### src/rtl/control_sequencer.sv
// rtl/control_sequencer.sv - microcode control sequencer: state, IR, status and control-word unpacking
//
// Purpose: steps FETCH -> EX0..EX2 under control of a 33-bit control word. In
// FETCH a fixed fetch word drives the datapath. In the execute states the
// decoders supply the word via cw_decoded.
// Optional feature: define CTRL_SEQ_INSTR_COUNT_EN to build the retired-instruction
// counter. Without it, instr_count is tied to zero and no counter register exists.
//
// Ports:
//   clock        rising-edge system clock
//   reset        synchronous active-low reset (takes priority over stall)
//   instr_in     instruction word from RAM, captured into ir in FETCH
//   cw_decoded   control word from the decoders, active in EX0/EX1/EX2
//   status_in    ALU status flags, captured when status_ld is set
//   stall        freezes sequencing and masks side-effecting fields
//   state        current sequencer state (to decoders)
//   ir           instruction register (to decoders)
//   status       registered status flags (to decoders)
//   alu_en .. status_ld  unpacked control fields of the active word
//   instr_count  retired-instruction count (zero when the counter is not built)

module control_sequencer (
  input  logic        clock,
  input  logic        reset,
  input  logic [31:0] instr_in,
  input  logic [32:0] cw_decoded,
  input  logic [4:0]  status_in,
  input  logic        stall,
  output logic [1:0]  state,
  output logic [31:0] ir,
  output logic [4:0]  status,
  output logic        alu_en,
  output logic        alu_bs,
  output logic [4:0]  alu_fs,
  output logic        rf_b_en,
  output logic [4:0]  rf_sa,
  output logic [4:0]  rf_sb,
  output logic [4:0]  rf_da,
  output logic        rf_w,
  output logic        ram_en,
  output logic        ram_w,
  output logic        pc_en,
  output logic [1:0]  pc_fs,
  output logic        pc_is,
  output logic        status_ld,
  output logic [31:0] instr_count
);

  localparam logic [1:0] ST_FETCH = 2'b00;

  // Fetch word: read RAM at PC, increment PC, no register or status writes,
  // then go to EX0. Because next_state is fixed at 01, FETCH can never loop on itself.
  localparam logic [32:0] FETCH_WORD = {
    1'b0,       // alu_en
    1'b1,       // alu_bs
    5'b11111,   // alu_fs
    1'b0,       // rf_b_en
    5'd31,      // rf_sa
    5'd31,      // rf_sb
    5'd31,      // rf_da
    1'b0,       // rf_w
    1'b1,       // ram_en
    1'b0,       // ram_w
    1'b0,       // pc_en
    2'b01,      // pc_fs
    1'b0,       // pc_is
    1'b0,       // status_ld
    2'b01       // next_state
  };

  logic [1:0]  state_q,  state_d;
  logic [31:0] ir_q,     ir_d;
  logic [4:0]  status_q, status_d;

  logic [32:0] active_w;
  logic        suppress;
  logic        in_fetch;

  assign in_fetch = (state_q == ST_FETCH);
  assign active_w = in_fetch ? FETCH_WORD : cw_decoded;

  // Side-effecting fields are masked during stall and during reset.
  // This stops a frozen or abandoned instruction from writing anything.
  assign suppress = stall | ~reset;

  always_comb begin
    alu_en    = active_w[32];
    alu_bs    = active_w[31];
    alu_fs    = active_w[30:26];
    rf_b_en   = active_w[25];
    rf_sa     = active_w[24:20];
    rf_sb     = active_w[19:15];
    rf_da     = active_w[14:10];
    rf_w      = active_w[9] & ~suppress;
    ram_en    = active_w[8];
    ram_w     = active_w[7] & ~suppress;
    pc_en     = active_w[6];
    pc_fs     = suppress ? 2'b00 : active_w[5:4];
    pc_is     = active_w[3];
    status_ld = active_w[2] & ~suppress;
  end

  always_comb begin
    state_d  = state_q;
    ir_d     = ir_q;
    status_d = status_q;
    if (!stall) begin
      state_d = active_w[1:0];
      if (in_fetch) begin
        ir_d = instr_in;
      end
      if (active_w[2]) begin
        status_d = status_in;
      end
    end
  end

  always_ff @(posedge clock) begin
    if (!reset) begin
      state_q  <= ST_FETCH;
      ir_q     <= 32'd0;
      status_q <= 5'd0;
    end else begin
      state_q  <= state_d;
      ir_q     <= ir_d;
      status_q <= status_d;
    end
  end

  assign state  = state_q;
  assign ir     = ir_q;
  assign status = status_q;

`ifdef CTRL_SEQ_INSTR_COUNT_EN
  logic [31:0] instr_count_q, instr_count_d;
  logic        retire;

  // An instruction retires when an execute state hands control back to FETCH.
  assign retire = ~stall & ~in_fetch & (active_w[1:0] == ST_FETCH);

  always_comb begin
    instr_count_d = instr_count_q;
    if (retire) begin
      instr_count_d = instr_count_q + 32'd1;
    end
  end

  always_ff @(posedge clock) begin
    if (!reset) begin
      instr_count_q <= 32'd0;
    end else begin
      instr_count_q <= instr_count_d;
    end
  end

  assign instr_count = instr_count_q;
`else
  assign instr_count = 32'd0;
`endif

endmodule
### config.mk
export PLATFORM = asap7
export DESIGN_NAME = control_sequencer
export DESIGN_NICKNAME = d
export VERILOG_FILES = /design/src/rtl/control_sequencer.sv
export SDC_FILE = /design/constraint.sdc
export NUM_CORES = 1
export LEC_CHECK = 0
export ABC_AREA = 1
export CORE_ASPECT_RATIO = 2
export CORE_UTILIZATION = 59
export CORNER = TC
export CTS_BUF_LIST = BUFx2_ASAP7_75t_R
export CTS_CLUSTER_SIZE = 28
export DETAILED_ROUTE_END_ITERATION = 10
export DONT_BUFFER_PORTS = 1
export GPL_TIMING_DRIVEN = 0
export PLACE_DENSITY_LB_ADDON = 0.3
export SYNTH_ARGS = -nofsm -noshare
export SYNTH_HDL_FRONTEND = slang
export SYNTH_SLANG_ARGS = --single-unit
### constraint.sdc
# times in ps, capacitances in fF
create_clock -name clock -period 220 [get_ports clock]
set_input_delay 66 -clock clock [delete_from_list [all_inputs] [get_ports clock]]
set_output_delay 66 -clock clock [all_outputs]
set_load 1 [all_outputs]
==> reports/results.tsv, run 1 <==
metric	value	unit
Cell variety after synth	21	
Final HPWL DP	642	um
IO Count	175	
Area Overhead vs Synth	22.2	%
routing usage on M4	0.0532	
warnings from Yosys	1	
gr busiest metal	M3	
average size of a mapped cell	0.112	sq um
worst slew pin tran	66.7	ps
final net count	453	
skew final	4.30	ps
number of global-route vias before repair	2524	
TritonCTS clock tree	done	
fin cells	463	
setup TNS	-2367	ps
hold_ws	11.1	ps
Total GRT Usage	0.0928	
kind of critical path	flop to output pin	
RSZ-0062 raised after global routing	true	
Tcrit/Tclk final	1.37	
critical path data arrival time	236	ps
DR iter-0 viols	21	
largest area contributor in the netlist	DFFHQNx1	
Worst slew margin	0.792	
clock buffer depth	2	
Worst-Skew Late Latency	53	ps
sequential area share after synthesis	0.310	
grt M2 use	0.161	
Sink Count	39	
Period minus WS final	302	ps
largest fanout on the critical path	10	
Required @ worst endpoint	154	ps
M3 GRT Util	0.173	
Power Density	11400	mW/mm^2
synthesized flop and latch total	39	
post-route cell area	44.8	sq um
GR Overflow Total	0	
Placed Cells incl. Taps	442	
Die Y	13.2	um
Fillers	350	
Worst IR Drop VDD	6230	uV
run status	finished, violations left	
synthesized area	36.7	sq um
Hold WC Path Type	primary input to flop	
Max-Cap Viols	0	
Synth top area share	0.310	
htree depth	2	
Synth Instances	329	
Pleak	39.8	nW
final setup margin	-82.4	ps
width of the die	7.58	um
via count	2550	
CP startpoint kind	flop	
row count	41	
PortBufs	0	
number of inserted diodes	0	
Via density	5.51	
largest net degree at the start of global routing	13	
CTS buffer count	5	
drt total wl	779	um
gpl congestion	0.526	
first-pass GRT wire length	1200	um
dominant cells by area after synthesis	DFFHQNx1 31%, AOI21x1 12%, OAI21x1 12%, BUFx2 11%, NAND2x1 8.1%	
Initial Util	0.602	
core box area	61.0	sq um
share of cells above drive strength 1	0.297	
Pre-antenna DRT Iters	4	
DRT antenna net count	0	
die area	99.7	sq um
Final setup viols	31	
DR DRC count	0	
Cell Area, Placed	41.0	sq um
failing checks	setup timing	
Avg WL per Cell	1.68	um
CP endpoint kind	output pin	
Max Slew Vio Count	0	
CTS Root Cell	BUFx2	
PnR Total Power	0.000510	W
Max Clk Rate	3.31	GHz
final hold violation count	0	
Worst-path clk slew	37	ps
==> metal layers <==
layer | part of all wire | wire, um
M2 | 0.27 | 214
M3 | 0.45 | 353
M4 | 0.13 | 103
M5 | 0.14 | 108
M6 | 0 | 0
M7 | 0 | 0
==> registers in the layout (all words and copies together), names as in the netlist <==
signal / flops
state: 2
ir: 32
status: 5
==> cell usage after synthesis (all sizes together) <==
master and count:
OA21 1, NAND3 5, AND3 4, OAI21 38
AOI21 39, AND2 5, TIELO 1, INV 64
AO21 1, NOR2 26, NAND2 35, DFFHQN 39
BUF 71
==> worst max-delay path: stages, from the launching register on <==
cell and delay, ps:
DFFHQNx1 75, AND2x4 31, BUFx3 32, NOR2x1 15, INVx1 10, BUFx2 19
==> power breakdown <==
| part | internal [W] | switching (W) |
|---|---|---|
| combinational | 0.0000855 | 0.0000951 |
| sequential | 0.000225 | 0.00000432 |
| clock | 0.0000310 | 0.0000691 |
| total | 0.000341 | 0.000169 |
==> metrics by stage <==
stage / worst slack, ps / util
floorplan: -15.2 / -
global placement: -23.9 / 0.673
detailed placement: -25.5 / 0.673
CTS: -84.3 / 0.708
global route: -95.7 / 0.736
finish: -82.4 / 0.736
==> layout by cell type, fill, tap and decap left out, drive strengths merged <==
| cell type | count |
|---|---|
| NAND3 | 5 |
| AND2 | 5 |
| DFFHQN | 39 |
| TIELO | 32 |
| NAND2 | 35 |
| NOR2 | 26 |
| BUF | 90 |
| OAI21 | 38 |
| AOI21 | 39 |
| INV | 66 |
| AO21 | 1 |
| OA21 | 1 |
| AND3 | 4 |
==> final cells by class <==
class / count / area (sq um) / area share
inverter: 64 / 2.89 / 0.0644
multi-input combinational: 154 / 16.9 / 0.377
buffer: 71 / 6.94 / 0.155
sequential: 39 / 11.4 / 0.254
timing repair buffer: 13 / 2.36 / 0.0527
clock inverter: 2 / 0.146 / 0.00325
clock buffer: 6 / 0.437 / 0.00975
tie: 32 / 1.40 / 0.0312
tap: 82 / 2.39 / 0.0533
==> repair_timing <==
item / 4_1_cts / 5_1_grt
cloned: 2 / 2
hold buffers: 0 / 0
pin swaps: 4 / 4
endpoints found under the hold margin: 0 / 0
setup endpoints to repair: 32 / 65
resized for setup: 17 / 24
setup buffers: 7 / 2
==> kinds of logic after synthesis <==
kind of cell | after synthesis | synth area share
AO/OA/AOI/OAI | 79 | 0.250
flip-flops | 39 | 0.310
buffers and inverters | 135 | 0.244
AND/OR/NAND/NOR | 75 | 0.195
other | 1 | 0.00119
==> final timing paths <==
path,from,end,slack (ps),depth (start not counted)
max reg2reg,state[1],ir[29],7,6
min reg2reg,status[3],status[3],66,3
max,state[1],rf_sb[1],-82,5
min,instr_in[13],ir[13],11,2
Power figures use the tool's default switching activity.
==> run 2, diff against run 1 <==
Settings changed: PLACE_DENSITY from default to 0.79, PLACE_DENSITY_LB_ADDON 0.3 to default.
==> reports/results.tsv, run 2 (synthesis results as in run 1) <==
metric	value	unit
run status	finished, violations left	
failing checks	setup timing	
Tcrit/Tclk final	1.34	
number of global-route vias before repair	2518	
Hold WC Path Type	primary input to flop	
Via density	5.48	
M2 WL	206	um
Area Overhead vs Synth	24.6	%
Power Density	11200	mW/mm^2
hold depth	2	
Max-Cap Viols	0	
setup slack, reg-to-reg	-6	ps
RR Endpoint	ir[17]	
die area	99.7	sq um
Die Y	13.2	um
Max Clk Rate	3.40	GHz
first-pass GRT wire length	1210	um
worst reg2reg path depth	7	
Worst-Skew Late Latency	52	ps
HP Start	instr_in[22]	
final setup margin	-74.3	ps
RSZ-0062 raised after global routing	true	
Cell Area, Placed	41.0	sq um
post-route cell area	45.7	sq um
Initial Util	0.602	
Pre-antenna DRT Iters	2	
Period minus WS final	294	ps
hold buffers post-CTS	0	
Max Slew Vio Count	0	
CP endpoint kind	output pin	
kind of critical path	flop to output pin	
most frequent cells in the layout	56 x INVx1, 51 x BUFx2, 39 x AOI21x1, 39 x DFFHQNx1, 38 x OAI21x1	
CTS Root Cell	BUFx2	
worst slew pin tran	66.6	ps
PortBufs	0	
max reg flops	32	
row count	41	
final net count	455	
Worst IR Drop VDD	7520	uV
final hold violation count	0	
via count	2547	
largest net degree at the start of global routing	13	
largest fanout on the critical path	5	
most common cell after layout, fill and taps aside	INVx1	
setup TNS	-2072	ps
clock buffer depth	2	
Final setup viols	59	
Avg WL per Cell	1.74	um
M4 WL	115	um
Pleak	40.6	nW
hold path endpoint	ir[22]	
Sink Count	39	
share of cells above drive strength 1	0.352	
r2r startpoint	state[0]	
gpl congestion	0.520	
Worst-path clk slew	37	ps
Worst slew margin	0.792	
skew final	3.28	ps
htree depth	2	
DR DRC count	0	
IO Count	175	
GR Overflow Total	0	
DRT antenna net count	0	
M3 wire len	389	um
TritonCTS clock tree	done	
DR iter-0 viols	15	
Total GRT Usage	0.0945	
width of the die	7.58	um
number of inserted diodes	0	
core box area	61.0	sq um
CP startpoint kind	flop	
critical path data arrival time	228	ps
Required @ worst endpoint	154	ps
drt total wl	811	um
Final HPWL DP	649	um
CTS buffer count	5	
[run 2: per-stage QoR]
stage / hold slack [ps] / worst slack (ps) / util / total power (W) / instances
3_3_place_gp: 67.5 / -24.9 / 0.673 / 0.000382 / 442
4_1_cts: 10.6 / -80.1 / 0.719 / 0.000497 / 459
2_1_floorplan: 65.3 / -15.2 / - / 0.000372 / 360
3_5_place_dp: 68.1 / -25.5 / 0.673 / 0.000384 / 442
5_1_grt: 2.72 / -83.1 / 0.750 / 0.000527 / 465
6_report: 6.34 / -74.3 / 0.750 / 0.000512 / 465
[run 2: worst max path at each step]
stage / startpoint / cells past startpoint / slack, ps / endpoint
finish: state[0] / 5 / -74 / pc_fs[1]
global route: state[0] / 5 / -83 / pc_fs[1]
CTS: state[0] / 6 / -80 / alu_fs[1]
detailed placement: state[1] / 6 / -25 / rf_sa[2]
global placement: state[1] / 6 / -25 / alu_fs[1]
floorplan: state[1] / 6 / -15 / alu_fs[0]
[run 2: critical path: stages (launching register included)]
cell and delay [ps]:
DFFHQNx1 67, BUFx3 28, NAND2x2 14, BUFx12f 20
BUFx12f 17, AND3x1 29
[run 2: cell type report]
class / instances / area [sq um]
tap: 82 / 2.39
buffer: 71 / 7.04
multi-input combinational: 154 / 18.0
fill: 330 / 15.2
clock inverter: 2 / 0.146
tie: 32 / 1.40
clock buffer: 6 / 0.437
inverter: 64 / 2.92
sequential: 39 / 11.4
timing repair buffer: 15 / 2.01
[run 2: layer usage]
metal,global-route usage,up-vias,share of wire
M7,0,-,0
M6,0,0,0
M5,0.0640,0,0.12
M4,0.0598,128,0.14
M3,0.181,221,0.48
M2,0.163,1186,0.25
M1,-,1012,-
[run 2: report_power, final]
group / switching, W / total, W / internal, W / leakage [nW]
registers: 0.00000378 / 0.000228 / 0.000225 / 8.71
clock network: 0.0000695 / 0.000100 / 0.0000310 / 0.563
logic: 0.0000987 / 0.000183 / 0.0000840 / 31.3
[run 2: what timing repair did]
action                                  CTS  global route
cloned                                    2             3
resized for setup                        33            31
setup buffers                             7             4
endpoints found under the setup margin   32            63
endpoints found under the hold margin     0             0
pin swaps                                 9            14
==> run 3, diff against run 2 <==
Settings changed: SETUP_SLACK_MARGIN from default to 5.0.
==> reports/results.tsv, run 3 (synthesis results as in run 1) <==
metric	value	unit
Max Clk Rate	3.42	GHz
setup TNS	-2079	ps
HP Start	instr_in[13]	
final core utilization	0.729	
final hold violation count	0	
worst slew pin tran	66.5	ps
core box area	61.0	sq um
post-route cell area	44.4	sq um
critical path data arrival time	226	ps
Required @ worst endpoint	154	ps
Via density	5.48	
RSZ-0062 raised after global routing	true	
most common cell after layout, fill and taps aside	INVx1	
failing checks	setup timing	
kind of critical path	flop to output pin	
Hold WC Path Type	primary input to flop	
Max-Cap Viols	0	
via count	2557	
Pre-antenna DRT Iters	4	
crit-path most repeated cell	BUFx12f	
DR DRC count	0	
Worst-Skew Late Latency	52	ps
Placed Cells incl. Taps	442	
r2r startpoint	state[1]	
Worst IR Drop VDD	6240	uV
drt total wl	786	um
die area	99.7	sq um
Fillers	354	
setup slack, reg-to-reg	-0.6	ps
Power Density	11300	mW/mm^2
CTS Root Cell	BUFx2	
CP startpoint kind	flop	
htree depth	2	
Tcrit/Tclk final	1.33	
RR Endpoint	ir[7]	
worst reg2reg path depth	7	
final net count	457	
Initial Util	0.602	
run status	finished, violations left	
Period minus WS final	292	ps
Final setup viols	39	
number of global-route vias before repair	2564	
DR iter-0 viols	29	
hold buffers post-CTS	0	
hold path endpoint	ir[13]	
Worst slew margin	0.792	
Max stage delay cell, worst path	DFFHQNx1	
GR Overflow Total	0	
CP max stage delay	66	ps
width of the die	7.58	um
Total GRT Usage	0.0948	
largest net degree at the start of global routing	13	
number of inserted diodes	0	
Worst-path clk slew	37	ps
Max Slew Vio Count	0	
hold depth	2	
final setup margin	-72.4	ps
first-pass GRT wire length	1220	um
PortBufs	0	
largest fanout on the critical path	5	
Cell Area, Placed	41.0	sq um
share of cells above drive strength 1	0.291	
Avg WL per Cell	1.68	um
Final HPWL DP	645	um
CTS buffer count	5	
max reg flops	32	
most frequent cells in the layout	60 x INVx1, 56 x BUFx2, 39 x AOI21x1, 39 x DFFHQNx1, 38 x OAI21x1	
skew final	3.94	ps
DRT antenna net count	0	
IO Count	175	
row count	41	
gpl congestion	0.535	
clock buffer depth	2	
CP endpoint kind	output pin	
Pleak	39.1	nW
worst path cell trace	BUFx3, NAND2x2, BUFx12f, BUFx12f, AND3x1	
fin cells	467	
Area Overhead vs Synth	21.0	%
Die Y	13.2	um
Sink Count	39	
TritonCTS clock tree	done	
run 3: where the power goes:
group | internal [W] | switching [W]
registers | 0.000225 | 0.00000379
logic | 0.0000801 | 0.0000937
clock network | 0.0000311 | 0.0000687
total | 0.000336 | 0.000166
run 3: worst max path at each step:
stage | from | to | slack, ps | cells past startpoint
6_report | state[1] | status_ld | -72 | 5
5_1_grt | state[1] | status_ld | -82 | 5
4_1_cts | state[1] | alu_fs[3] | -78 | 6
3_5_place_dp | state[1] | alu_fs[2] | -25 | 6
2_1_floorplan | state[1] | alu_fs[0] | -15 | 6
3_3_place_gp | state[1] | alu_fs[2] | -25 | 6
run 3: stage by stage:
step           setup slack (ps)  hold slack, ps  power [W]
4_1_cts                   -78.1            11.0   0.000491
5_1_grt                   -82.3            8.63   0.000519
3_3_place_gp              -24.6            67.6   0.000382
6_report                  -72.4            12.4   0.000502
2_1_floorplan             -15.2            65.3   0.000372
3_5_place_dp              -24.7            68.4   0.000384
run 3: critical path, delay by kind of cell (launching register included):
family                 cells  cell delay (ps)
DFF                        1               66
buffers and inverters      3               64
and+or+nand+nor            2               43
run 3: final cells by class:
type                    count  area, sq um  share of cell area
plain buffers              71         6.94               0.156
clock buffers               6        0.437             0.00984
clock inverters             2        0.146             0.00328
inverters                  64         2.89              0.0650
multi-input cells         154         16.7               0.377
flip-flops and latches     39         11.4               0.256
well taps                  82         2.39              0.0538
tie cells                  32         1.40              0.0315
repair buffers             17         2.13              0.0479
run 3: repair_timing:
item / 4_1_cts / 5_1_grt
setup endpoints to repair: 33 / 65
gates cloned: 2 / 1
gates resized for setup: 11 / 20
pin swaps: 5 / 3
setup buffers: 9 / 5
run 3: layer usage:
metal | vias up | track usage | wire length, um
M7 | - | 0 | 0
M6 | 0 | 0 | 0
M5 | 0 | 0.0664 | 104
M4 | 128 | 0.0586 | 113
M3 | 232 | 0.183 | 368
M2 | 1181 | 0.160 | 199
M1 | 1016 | - | -
